## config.mk

```make
export PLATFORM = ihp-sg13g2
export DESIGN_NAME = counting_tx_flat
export DESIGN_NICKNAME = d
export VERILOG_FILES = /design/src/rtl/counting_tx_if.sv /design/src/rtl/counting_tx.sv /design/src/flat_wrapper.sv
export SDC_FILE = /design/constraint.sdc
export NUM_CORES = 1
export LEC_CHECK = 0
export ABC_AREA = 1
export BUFFER_PORTS_ARGS = -buffer_cell sg13g2_buf_4
export CAP_MARGIN = 20
export CORE_MARGIN = 25
export CORE_UTILIZATION = 25
export CTS_CLUSTER_DIAMETER = 150
export CTS_CLUSTER_SIZE = 5
export DETAILED_ROUTE_END_ITERATION = 8
export GPL_TIMING_DRIVEN = 0
export PLACE_DENSITY = 0.45
export SYNTH_ARGS = -nofsm -noshare
export SYNTH_HDL_FRONTEND = slang
export SYNTH_SLANG_ARGS = --single-unit
```

## constraint.sdc

```tcl
create_clock -name clk -period 0.9 [get_ports clk]
set_input_delay 0.09 -clock clk [delete_from_list [all_inputs] [get_ports clk]]
set_output_delay 0.09 -clock clk [all_outputs]
set_load 0.01 [all_outputs]
```

## src/rtl/counting_tx_if.sv

```systemverilog
// Request/symbol bundle for counting_tx.
// The master side is the control source; the slave side is the transmitter.
interface counting_tx_if #(
    parameter int PAYLOAD_SYMS = 8,
    parameter int LEN_W        = 4
);
    logic                      start;
    logic [2*PAYLOAD_SYMS-1:0] data;
    logic [LEN_W-1:0]          len;
    logic                      ready;
    logic [1:0]                num;
    logic                      num_valid;
    logic                      done;

    modport master (output start, data, len, input ready, num, num_valid, done);
    modport slave  (input start, data, len, output ready, num, num_valid, done);
endinterface

```

## src/rtl/counting_tx.sv

```systemverilog
// counting_tx: serialises one frame per request onto a 2-bit symbol bus.
// Frame = lock preamble 01,10,11, then up to PAYLOAD_SYMS payload symbols
// (LSB first), then GAP_CYCLES idle cycles. All outputs are registered, so
// the state register names what is on the bus during the current cycle.
module counting_tx #(
    parameter int PAYLOAD_SYMS = 8,
    parameter int LEN_W        = 4,
    parameter int GAP_CYCLES   = 2
) (
    input  logic          clk,
    input  logic          reset,
    counting_tx_if.slave  bus
);
    localparam int DW   = 2 * PAYLOAD_SYMS;
    // Phase counter covers preamble index 0..2 and gap count 1..GAP_CYCLES.
    localparam int PH_W = $clog2(GAP_CYCLES + 3);

    typedef enum logic [1:0] {IDLE, PRE, PAY, GAP} state_t;

    state_t            state_q, state_d;
    logic [PH_W-1:0]   ph_q, ph_d;
    logic [LEN_W-1:0]  rem_q, rem_d;
    logic [DW-1:0]     sh_q, sh_d;
    logic [1:0]        num_q, num_d;
    logic              num_valid_q, num_valid_d;
    logic              done_q, done_d;
    logic              ready_q, ready_d;
    logic              go_gap;

    // Next-state and next-output logic; outputs are precomputed for the next cycle.
    always_comb begin
        state_d     = state_q;
        ph_d        = ph_q;
        rem_d       = rem_q;
        sh_d        = sh_q;
        num_d       = 2'b00;
        num_valid_d = 1'b0;
        done_d      = 1'b0;
        ready_d     = 1'b0;
        go_gap      = 1'b0;

        case (state_q)
            IDLE: begin
                ready_d = 1'b1;
                if (bus.start) begin
                    state_d     = PRE;
                    ph_d        = '0;
                    sh_d        = bus.data;
                    // Oversized lengths clamp to the shift register depth.
                    rem_d       = (bus.len > LEN_W'(PAYLOAD_SYMS)) ? LEN_W'(PAYLOAD_SYMS) : bus.len;
                    num_d       = 2'b01;
                    num_valid_d = 1'b1;
                    ready_d     = 1'b0;
                end
            end
            PRE: begin
                if (ph_q == PH_W'(0)) begin
                    ph_d        = PH_W'(1);
                    num_d       = 2'b10;
                    num_valid_d = 1'b1;
                end else if (ph_q == PH_W'(1)) begin
                    ph_d        = PH_W'(2);
                    num_d       = 2'b11;
                    num_valid_d = 1'b1;
                end else if (rem_q != '0) begin
                    state_d     = PAY;
                    num_d       = sh_q[1:0];
                    num_valid_d = 1'b1;
                    sh_d        = sh_q >> 2;
                    rem_d       = rem_q - LEN_W'(1);
                end else begin
                    go_gap = 1'b1;
                end
            end
            PAY: begin
                // rem_q counts payload symbols still to be launched after the current one.
                if (rem_q != '0) begin
                    num_d       = sh_q[1:0];
                    num_valid_d = 1'b1;
                    sh_d        = sh_q >> 2;
                    rem_d       = rem_q - LEN_W'(1);
                end else begin
                    go_gap = 1'b1;
                end
            end
            GAP: begin
                if (ph_q >= PH_W'(GAP_CYCLES)) begin
                    state_d = IDLE;
                    ph_d    = '0;
                    ready_d = 1'b1;
                end else begin
                    ph_d = ph_q + PH_W'(1);
                end
            end
            default: begin
                state_d = IDLE;
                ready_d = 1'b1;
            end
        endcase

        // Entering the gap: ph counts gap cycles shown so far, done marks the first one.
        if (go_gap) begin
            state_d = GAP;
            ph_d    = PH_W'(1);
            done_d  = 1'b1;
        end
    end

    // State, datapath and output registers with synchronous reset.
    always_ff @(posedge clk) begin
        if (reset) begin
            state_q     <= IDLE;
            ph_q        <= '0;
            rem_q       <= '0;
            sh_q        <= '0;
            num_q       <= 2'b00;
            num_valid_q <= 1'b0;
            done_q      <= 1'b0;
            ready_q     <= 1'b1;
        end else begin
            state_q     <= state_d;
            ph_q        <= ph_d;
            rem_q       <= rem_d;
            sh_q        <= sh_d;
            num_q       <= num_d;
            num_valid_q <= num_valid_d;
            done_q      <= done_d;
            ready_q     <= ready_d;
        end
    end

    assign bus.num       = num_q;
    assign bus.num_valid = num_valid_q;
    assign bus.done      = done_q;
    assign bus.ready     = ready_q;
endmodule

```

## src/flat_wrapper.sv

```systemverilog
// flat-port wrapper written by rule: the top's interface ports become plain ports
module counting_tx_flat 
#(
    parameter int PAYLOAD_SYMS = 8,
    parameter int LEN_W        = 4,
    parameter int GAP_CYCLES   = 2
)
  (clk, reset, bus_start, bus_data, bus_len, bus_ready, bus_num, bus_num_valid, bus_done);
  counting_tx_if #(.PAYLOAD_SYMS(PAYLOAD_SYMS), .LEN_W(LEN_W)) bus_i ();
  input  logic clk;
  input  logic reset;
  input wire logic [$bits(bus_i.start)-1:0] bus_start;
  input wire logic [$bits(bus_i.data)-1:0] bus_data;
  input wire logic [$bits(bus_i.len)-1:0] bus_len;
  output wire logic [$bits(bus_i.ready)-1:0] bus_ready;
  output wire logic [$bits(bus_i.num)-1:0] bus_num;
  output wire logic [$bits(bus_i.num_valid)-1:0] bus_num_valid;
  output wire logic [$bits(bus_i.done)-1:0] bus_done;
  assign bus_i.start = bus_start;
  assign bus_i.data = bus_data;
  assign bus_i.len = bus_len;
  assign bus_ready = bus_i.ready;
  assign bus_num = bus_i.num;
  assign bus_num_valid = bus_i.num_valid;
  assign bus_done = bus_i.done;
  counting_tx #(.PAYLOAD_SYMS(PAYLOAD_SYMS), .LEN_W(LEN_W), .GAP_CYCLES(GAP_CYCLES)) u_core (.clk(clk), .reset(reset), .bus(bus_i));
endmodule
```

==> run summary, run 1 <==
drt initial violations = 92
critical path class = register to register
Skew-Pair Late Insertion Delay = 230 ps
Worst setup SP type = register
CP arrival = 1230 ps
Cell variety after synth = 23
Avg Synthesized Cell Area = 14.0 um2
die width = 166 um
share of cells above drive strength 1 = 0.369
Worst-Margin Slew = 261 ps
total gr overflow = 0
# Max-Cap Violations = 0
RSZ-0062 raised after global routing = true
max-fanout violation count = 0
Crit path largest cell delay = 190 ps
CTS tree = built
largest buffer count on any clock path = 2
Compound-Gate Fraction of Synth Area = 0.0370
Synth Register Bits = 29
placed cells = 305
Root Driver = buf_4
wire per inst = 20.3 um
Area growth syn-to-layout = 44.5%
Syn Std Cell Area = 3340 um2
Port-buffer cells = 27
CTS H-tree lvls = 3
Num CTS Buffers = 9
sequential-to-total area share from yosys stat = 0.426
Final ANT Viol Nets = 0
mux contribution to synthesized area = 0
vias in the first global route = 1816
outcome = finished, violations left
CTS clock-pin slew for the worst setup and hold paths = 40 ps
die height = 166 um
relative slew slack = 0.896
NumNets Final = 370
Simple-Gate Fraction of Synth Area = 0.438
max frequency = 892 MHz
final core occ = 0.371
Final setup viols = 21
pin count of the biggest net entering global routing = 9
Worst Path Required = 1010 ps
Final Cycle Share = 1.25
violated checks = negative setup slack
Pins Over Slew Limit = 0
Taps Inserted = 0
Slowest cell on crit path = dfrbpq_1
Boundary Pins = 28
CTS Sinks = 29
Gate Count Post-Synth = 238
Max Clock Skew = 6.40 ps
Synthesis Warnings = 1
CP endpoint kind = register
Hold Crit Depth = 3
Non-Filler Instances = 352
initial core utilization = 0.256
gr usage total = 0.0384
crit path cell chain = buf_8 > inv_4 > nor2_2 > buf_1 > nand2_2 > nand2_2 > nor2_2 > buf_8 > buf_16 > buf_16 > nand3_1 > nand2_2 > nor2_2
drt pass-1 iters = 4
setup TNS = -3670 ps
die footprint = 27400 um2
initial antenna violation count = 0
Hold Path Class = input pin to register
dpl hpwl = 5210 um
main combinational cell family by area after synthesis = simple AND/OR/NAND/NOR gates
Detailed Route WL = 7140 um
first-pass GRT wire length = 11200 um
row cnt = 30
r2r worst-path depth = 13
drc violations = 0
Vias = 1689
min cycle time layout = 1120 ps
crit path max fanout = 8
routed vias/inst = 4.80
Final WS setup = -221 ps
XOR/XNOR Fraction of Synth Area = 0.0174
Hold Vio Cnt, Final = 0
Core Box Area = 13000 um2
gpl congestion = 0.459
Inserted Diodes = 0
[cells in the mapped netlist]
cell,count,area (um2)
nor2_1,42,305
nor2b_1,30,272
dfrbpq_1,29,1420
nand3_1,25,227
nor2_2,25,272
nand2_1,24,174
nand2_2,15,163
inv_1,11,59.9
a21oi_1,9,81.6
buf_8,5,118
buf_1,4,29.0
o21ai_1,3,27.2
inv_2,2,14.5
nand2b_1,2,18.1
nor3_1,2,18.1
xnor2_1,2,29.0
xor2_1,2,29.0
a221oi_1,1,14.5
and3_1,1,12.7
buf_4,1,14.5
inv_4,1,10.9
inv_8,1,18.1
tiehi,1,7.26
[cell families (layout without fill, tap and decap cells)]
| kind of cell | count (synthesis) | count (layout) |
|---|---|---|
| xor+xnor | 4 | 4 |
| flops | 29 | 29 |
| buf+inv | 25 | 111 |
| simple gates | 166 | 166 |
| other cells | 1 | 29 |
| compound gates | 13 | 13 |
[final cells by class]
type / count / area (um2)
Sequential cell: 29 / 1430
Clock inverter: 3 / 16.3
Timing Repair Buffer: 70 / 974
Inverter: 15 / 109
Tie cell: 29 / 210
Clock buffer: 13 / 160
Fill cell: 874 / 8190
Multi-Input combinational cell: 183 / 1710
Buffer: 10 / 212
[routing by layer]
metal,GRT usage,routed length (um)
Metal2,0.0937,3870
Metal3,0.0633,3080
Metal4,0,197
Metal5,0,0
[cells in the final DEF (no fill, tap or decap), types with 3 or more instances in the layout]
master / instances
buf_1: 27
nor2_2: 35
dfrbpq_1: 25
nor2_1: 32
nand2_2: 19
buf_8: 12
nand3_1: 25
inv_1: 13
a21oi_1: 9
buf_16: 4
buf_2: 8
o21ai_1: 3
tiehi: 29
buf_4: 40
dfrbpq_2: 4
nand2_1: 20
nor2b_1: 29
[through the flow]
stage	area [um2]	hold WS, ps	setup WS, ps
after global routing	4820	120	-299
final	4820	122	-221
after CTS	4680	0.584	-213
after floorplan	3550	146	-72.5
after global placement	3940	244	-295
after detailed placement	4030	241	-633
[what timing repair did]
item                       4_1_cts  5_1_grt
setup buffers                   32        8
pin swaps                       16       11
hold endpoints to repair         0        2
hold buffers                     0        2
setup endpoints to repair       26       27
resized for setup               47       18
[registers in the layout (all words and copies together), names as in the netlist]
name and count:
u_core.bus.done 1, u_core.rem_q 4, u_core.bus.ready 1, u_core.ph_q 2, u_core.sh_q 16, u_core.bus.num_valid 1
u_core.bus.num 2, u_core.state_q 2
[worst max-delay path, delay by kind of cell, from the launching register on]
family,cells,cell delay [ps]
flops,1,190
simple gates,7,390
buf+inv,6,430
[path summary, 6_finish.rpt]
| check | startpoint | end | slack, ps |
|---|---|---|---|
| setup reg to reg | u_core.state_q[0] | u_core.sh_q[11] | -220 |
| hold reg to reg | u_core.sh_q[14] | u_core.sh_q[14] | 300 |
| setup / recovery | u_core.state_q[0] | u_core.sh_q[11] | -220 |
| hold / removal | bus_start | u_core.state_q[0] | 120 |
Power of run 1 is left out: the tool's default activity adds up to more than one toggle a clock period on the data nets, which glitch-free logic cannot reach.
==> inputs of run 2 (changes only) <==
--- a/config.mk
+++ b/config.mk
@@ -13,8 +13,10 @@
 export CTS_CLUSTER_DIAMETER = 150
 export CTS_CLUSTER_SIZE = 5
 export DETAILED_ROUTE_END_ITERATION = 8
+export GPL_ROUTABILITY_DRIVEN = 0
 export GPL_TIMING_DRIVEN = 0
 export PLACE_DENSITY = 0.45
 export SYNTH_ARGS = -nofsm -noshare
 export SYNTH_HDL_FRONTEND = slang
 export SYNTH_SLANG_ARGS = --single-unit
+export TNS_END_PERCENT = 5
==> run 2 against run 1 <==
The flow still finishes with violations (negative setup slack). Register-to-register slack barely moved. Clock skew fell by 0.83 ps. Critical path type unchanged. Via count fell by 4.9%. Largest cell class unchanged. Sequential share of layout area rose by 1.2 points. Count of clock-buffer cells in the layout fell by 4.
==> run summary, run 2 (same netlist as run 1, synthesis figures left out) <==
outcome = finished, violations left
violated checks = negative setup slack
# fillers = 869 (-0.57%)
drt initial violations = 99 (+7.6%)
crit path cell chain = buf_8 > inv_4 > nor2_2 > nand3_1 > buf_1 > nand2_2 > nor2_2 > buf_8 > buf_16 > buf_16 > nor2_2 > nor2_2
Final Cycle Share = 1.26 (+0.0120)
Boundary Pins = 28 (unchanged)
Area growth syn-to-layout = 38.7%
Inserted Diodes = 0 (unchanged)
Slowest cell on crit path = dfrbpq_1
Non-Filler Instances = 338 (-4.0%)
pin count of the biggest net entering global routing = 9 (unchanged)
Taps Inserted = 0 (unchanged)
Hold Path Class = input pin to register
# Max-Cap Violations = 0 (unchanged)
WP depth = 12 (-1)
Worst Path Required = 1010 ps (about the same)
wire per inst = 21.1 um (+3.8%)
NumNets Final = 360 (-2.7%)
critical path class = register to register
Largest Register = u_core.sh_q
CP top delay family = buffers and inverters
CP Buf/Inv Count = 6 (unchanged)
placed cells = 305 (unchanged)
CTS tree = built
gr usage total = 0.0386 (+0.000148)
Pins Over Slew Limit = 0 (unchanged)
drt pass-1 iters = 4 (unchanged)
Num CTS Buffers = 9 (unchanged)
Final setup viols = 25 (+19%)
Hold Vio Cnt, Final = 0 (unchanged)
biggest regs = u_core.sh_q (16), u_core.rem_q (4)
largest buffer count on any clock path = 2 (unchanged)
share of cells above drive strength 1 = 0.346 (-0.0232)
Vias = 1607 (-4.9%)
row cnt = 30 (unchanged)
Hold Crit Depth = 3 (unchanged)
die height = 166 um (unchanged)
die footprint = 27400 um2 (unchanged)
dpl hpwl = 5270 um (+1.1%)
CP endpoint kind = register
routed vias/inst = 4.75 (-0.91%)
min cycle time layout = 1130 ps (+10.8 ps)
Detailed Route WL = 7120 um (-0.31%)
multi-input logic area = 1670 um2 (-2.5%)
first-pass GRT wire length = 11200 um (-0.32%)
register area = 1430 um2 (-0.13%)
total gr overflow = 0 (unchanged)
Root Driver = buf_4
Final ANT Viol Nets = 0 (unchanged)
Post-Place Setup Slack = -659 ps (-26.2 ps)
CTS Sinks = 29 (unchanged)
vias in the first global route = 1755 (-3.4%)
Worst setup SP type = register
max frequency = 884 MHz (-0.96%)
Core Box Area = 13000 um2 (unchanged)
die width = 166 um (unchanged)
r2r worst-path depth = 12 (-1)
Skew-Pair Late Insertion Delay = 230 ps (about the same)
initial core utilization = 0.256 (unchanged)
Crit path largest cell delay = 190 ps (about the same)
most common cell after layout, fill and taps aside = buf_4
Worst-Margin Slew = 263 ps (+1.96 ps)
commonest cells after routing, fill and taps aside = 40 x buf_4, 37 x nor2_1, 30 x nor2_2, 30 x nor2b_1, 29 x tiehi
Port-buffer cells = 27 (unchanged)
Largest register FFs = 16 (unchanged)
drc violations = 0 (unchanged)
CP arrival = 1250 ps (+20 ps)
max-fanout violation count = 0 (unchanged)
RSZ-0062 raised after global routing = true
initial antenna violation count = 0 (unchanged)
Max Clock Skew = 5.58 ps (-0.828 ps)
CTS H-tree lvls = 3 (unchanged)
crit path max fanout = 8 (unchanged)
Final WS setup = -232 ps (-10.8 ps)
most used cell along the critical path = nor2_2
relative slew slack = 0.895 (about the same)
CTS clock-pin slew for the worst setup and hold paths = 40 ps (about the same)
==> run 2: metal layers <==
layer	share of wire	vias to the layer above	routed length [um]	track usage
Metal1	-	938	-	-
Metal2	0.54	659	3870	0.0942
Metal4	0.0097	0	69	0
Metal3	0.45	10	3180	0.0634
Metal5	0	-	0	0
==> run 2: final timing paths <==
path | start | to | slack (ps)
max | u_core.state_q[0] | u_core.sh_q[11] | -230
min | bus_start | u_core.state_q[0] | 130
max reg2reg | u_core.state_q[0] | u_core.sh_q[11] | -230
min reg2reg | u_core.sh_q[14] | u_core.sh_q[14] | 300
==> run 2: metrics by stage <==
| step | hold slack (ps) | area (um2) | util | setup TNS (ps) |
|---|---|---|---|---|
| final | 133 | 4630 | 0.356 | -3980 |
| after global routing | 103 | 4630 | 0.356 | -5950 |
| after CTS | 95.8 | 4530 | 0.348 | -4510 |
| after detailed placement | 243 | 4020 | 0.309 | -9700 |
| after global placement | 243 | 3930 | 0.302 | -5750 |
| after floorplan | 146 | 3540 | - | -920 |
==> run 2: final cells by class <==
cell class                      count  share of cell area
Inverter                           15              0.0235
Tie cell                           29              0.0455
Multi-Input combinational cell    183               0.361
Sequential cell                    29               0.308
Buffer                             10              0.0408
Clock inverter                      3             0.00353
Clock buffer                        9              0.0282
Timing Repair Buffer               60               0.190
==> run 2: worst min-delay path: cells and delay by family <==
family	cells	cell delay, ps
simple gates	1	50
buf+inv	1	70
compound gates	1	80
==> run 2: repair_timing <==
item	CTS	global route
setup buffers	14	5
pin swaps	14	7
endpoints found under the setup margin	26	27
hold endpoints to repair	2	0
gates cloned	0	0
gates resized for setup	41	11
hold buffers	2	0
Power of run 2 is left out for the same reason.
==> inputs of run 3 (changes only) <==
--- a/config.mk
+++ b/config.mk
@@ -5,7 +5,6 @@
 export SDC_FILE = /design/constraint.sdc
 export NUM_CORES = 1
 export LEC_CHECK = 0
-export ABC_AREA = 1
 export BUFFER_PORTS_ARGS = -buffer_cell sg13g2_buf_4
 export CAP_MARGIN = 20
 export CORE_MARGIN = 25
@@ -15,7 +14,7 @@
 export DETAILED_ROUTE_END_ITERATION = 8
 export GPL_ROUTABILITY_DRIVEN = 0
 export GPL_TIMING_DRIVEN = 0
-export PLACE_DENSITY = 0.45
+export PLACE_DENSITY = 0.46
 export SYNTH_ARGS = -nofsm -noshare
 export SYNTH_HDL_FRONTEND = slang
 export SYNTH_SLANG_ARGS = --single-unit
==> run 3 against run 2 <==
The flow still finishes with violations (negative setup slack). Hold slack worse by 70 ps. Count of clock-buffer cells in the layout up 4. Sequential share of layout area up 0.74 points. Design area down 2.0%. Via count up 2.9%. Critical path depth down 5. Area after synthesis down 7.4%. Flip-flop and latch count unchanged. Register-to-register slack better by 40 ps. Non-clock buffer count up 13. Clock skew up 3.4 ps. Critical endpoint is now u_core.sh_q[13]. Largest cell class unchanged.
==> run summary, run 3 <==
FF-to-FF setup slack = -190 ps (+40 ps)
Taps Inserted = 0 (unchanged)
Avg Synthesized Cell Area = 17.1 um2 (+22%)
Metal4 wire len = 393 um (+470%)
routed vias/inst = 5.60 (+18%)
DR WL Metal3 = 3270 um (+2.8%)
setup TNS = -3720 ps (+258 ps)
drt pass-1 iters = 4 (unchanged)
Synth Register Bits = 29 (unchanged)
Cell variety after synth = 32 (+39%)
logic gate share of total power = 0.178
worst hold endpoint = u_core.sh_q[15]
Final ANT Viol Nets = 0 (unchanged)
largest buffer count on any clock path = 2 (unchanged)
total gr overflow = 0 (unchanged)
initial antenna violation count = 0 (unchanged)
top cell type by total area after synthesis = dfrbpq_1
worst vdd ir = 4.24 mV
Power Density = 724 nW/um2
Final Instance Area = 4540 um2 (-2.0%)
Boundary Pins = 28 (unchanged)
outcome = finished, violations left
die height = 161 um (-2.7%)
Detailed Route WL = 7860 um (+10%)
Root Driver = buf_4
Synth Flop Type = dfrbpq_1
dpl cell area = 3780 um2 (-6.0%)
Sequential Power Share = 0.583
NumNets Final = 313 (-13%)
max-fanout violation count = 0 (unchanged)
multi-input logic area = 1500 um2 (-10%)
Hold Path Class = input pin to register
biggest regs = u_core.sh_q (16), u_core.rem_q (4)
most frequent cell after synthesis = dfrbpq_1
row cnt = 29 (-3.3%)
critical path class = register to register
Synth top cells by count = 29 x dfrbpq_1, 18 x a221oi_1, 18 x nor3_1, 16 x and2_1, 14 x a21oi_1
die width = 161 um (-2.7%)
share of cells above drive strength 1 = 0.353 (+0.00639)
synth top area cells = dfrbpq_1 46%, a221oi_1 8.5%, nor3_2 6.9%, nor3_1 5.3%, and2_1 4.7%
most common cell after layout, fill and taps aside = buf_4
NetSw = 682 uW
Hold Vio Cnt, Final = 0 (unchanged)
Largest Register = u_core.sh_q
Port-buffer cells = 26 (-3.7%)
Max Clock Skew = 8.96 ps (+3.38 ps)
Pins Over Slew Limit = 0 (unchanged)
vias in the first global route = 1717 (-2.2%)
Sw Share = 0.208
first-pass GRT wire length = 11800 um (+5.7%)
Worst Path Required = 1000 ps (about the same)
r2r worst-path depth = 7 (-5)
CP endpoint kind = register
clock share of power = 0.239
drt initial violations = 87 (-12%)
Vias = 1653 (+2.9%)
Final WS setup = -190 ps (+41.5 ps)
Worst setup SP type = register
Inserted Diodes = 0 (unchanged)
Pint = 2600 uW
CTS clock-pin slew for the worst setup and hold paths = 40 ps (about the same)
pin count of the biggest net entering global routing = 9 (unchanged)
drc violations = 0 (unchanged)
Syn Std Cell Area = 3090 um2 (-7.4%)
register area = 1430 um2 (+0.38%)
initial core utilization = 0.255 (-0.00131)
Synthesis Warnings = 1 (unchanged)
crit path max fanout = 5 (-3)
placed cells = 249 (-18%)
die footprint = 26000 um2 (-5.2%)
min cycle time layout = 1090 ps (-41.5 ps)
hold buffers post-CTS = 0 (-2)
Worst-Margin Slew = 255 ps (-8.62 ps)
Yosys top cell area share = 0.460 (+0.0343)
Final Cycle Share = 1.21 (-0.0461)
Skew-Pair Late Insertion Delay = 230 ps (about the same)
CP arrival = 1190 ps (-60 ps)
commonest cells after routing, fill and taps aside = 40 x buf_4, 29 x tiehi, 27 x buf_1
Worst Hold Launch = bus_data[15]
Hold Crit Depth = 3 (unchanged)
Core Box Area = 12100 um2 (-7.0%)
Static Leak = 0.500 uW
Gate Count Post-Synth = 181 (-24%)
gr usage total = 0.0417 (+0.00316)
RSZ-0062 raised after global routing = true
Final Power = 3290 uW
Worst R2R End = u_core.sh_q[13]
Non-Filler Instances = 295 (-13%)
Largest register FFs = 16 (unchanged)
Num CTS Buffers = 9 (unchanged)
Area growth syn-to-layout = 46.9%
RR Startpoint = u_core.state_q[1]
final core occ = 0.375 (+0.0192)
# Max-Cap Violations = 0 (unchanged)
violated checks = negative setup slack
CTS H-tree lvls = 3 (unchanged)
dpl hpwl = 5560 um (+5.6%)
CTS tree = built
# fillers = 790 (-9.1%)
Metal2 wire length = 4190 um (+8.3%)
wire per inst = 26.6 um (+26%)
relative slew slack = 0.898 (+0.00344)
CTS Sinks = 29 (unchanged)
sequential-to-total area share from yosys stat = 0.460 (+0.0343)
Final setup viols = 25 (unchanged)
max frequency = 917 MHz (+3.8%)
[run 3: cell count changes after synthesis, moves of 4 or more]
cell / before / now
nor2_2: 25 / 1
a221oi_1: 1 / 18
nand3_1: 25 / 7
nor3_1: 2 / 18
nor2_1: 42 / 5
nor3_2: 0 / 13
nand2_2: 15 / 1
buf_2: 0 / 4
inv_1: 11 / 7
nand2_1: 24 / 6
and2_1: 0 / 16
nor2b_1: 30 / 2
a21oi_1: 9 / 14
[run 3: cell type report]
cell class / count / area share
inverter: 7 / 0.00960
sequential: 29 / 0.315
tie: 29 / 0.0464
multi-input combinational: 131 / 0.330
clock inverter: 3 / 0.00360
clock buffer: 13 / 0.0352
timing repair buffer: 71 / 0.221
buffer: 12 / 0.0388
[run 3: power groups by stage]
stage	Clock (uW)	Sequential [uW]	Combinational (uW)
2_1_floorplan	0	1920	290
3_3_place_gp	0	1930	440
3_5_place_dp	0	1930	456
4_1_cts	803	1910	562
5_1_grt	884	1920	638
6_report	786	1910	584
[run 3: stage by stage]
stage	setup WS, ps	hold WS [ps]
final	-190	62.3
after global placement	-343	296
after CTS	-188	57.3
after floorplan	-71.5	214
after global routing	-274	53.7
after detailed placement	-650	295
[run 3: how the worst max path moves through the flow]
stage                           start                end  slack, ps  cells after the start
floorplan           u_core.state_q[1]     u_core.sh_q[7]        -70                      5
global placement    u_core.state_q[1]    u_core.sh_q[10]       -340                      5
detailed placement  u_core.state_q[1]     u_core.sh_q[5]       -650                      7
CTS                 u_core.state_q[1]    u_core.sh_q[10]       -190                      7
global route        u_core.state_q[1]  u_core.bus.num[0]       -270                      7
finish              u_core.state_q[1]    u_core.sh_q[13]       -190                      7
[run 3: logic make-up after synthesis]
logic type / after synthesis / synth area share
other: 1 / 0.00235
XOR/XNOR: 3 / 0.0141
flip-flops: 29 / 0.460
AND/OR/NAND/NOR: 86 / 0.294
buffers and inverters: 20 / 0.0687
AO/OA/AOI/OAI: 42 / 0.161
[run 3: what timing repair did]
item                       in CTS  in global routing
gates resized for setup        49                 17
setup endpoints to repair      27                 27
pin swaps                      24                 20
setup buffers                  29                  3
[run 3: worst max-delay path: stages (launching register included)]
cell,delay (ps)
dfrbpq_2,220
nand3b_1,140
buf_2,120
a21oi_2,140
buf_8,120
buf_4,100
nor3_1,50
nor3_2,80
[run 3: metal layers]
layer,vias to the layer above,GRT usage,share of wire
Metal1,886,-,-
Metal2,723,0.103,0.53
Metal3,44,0.0672,0.42
Metal4,0,0.000348,0.050
Metal5,-,0,0
Power figures use the tool's default switching activity.
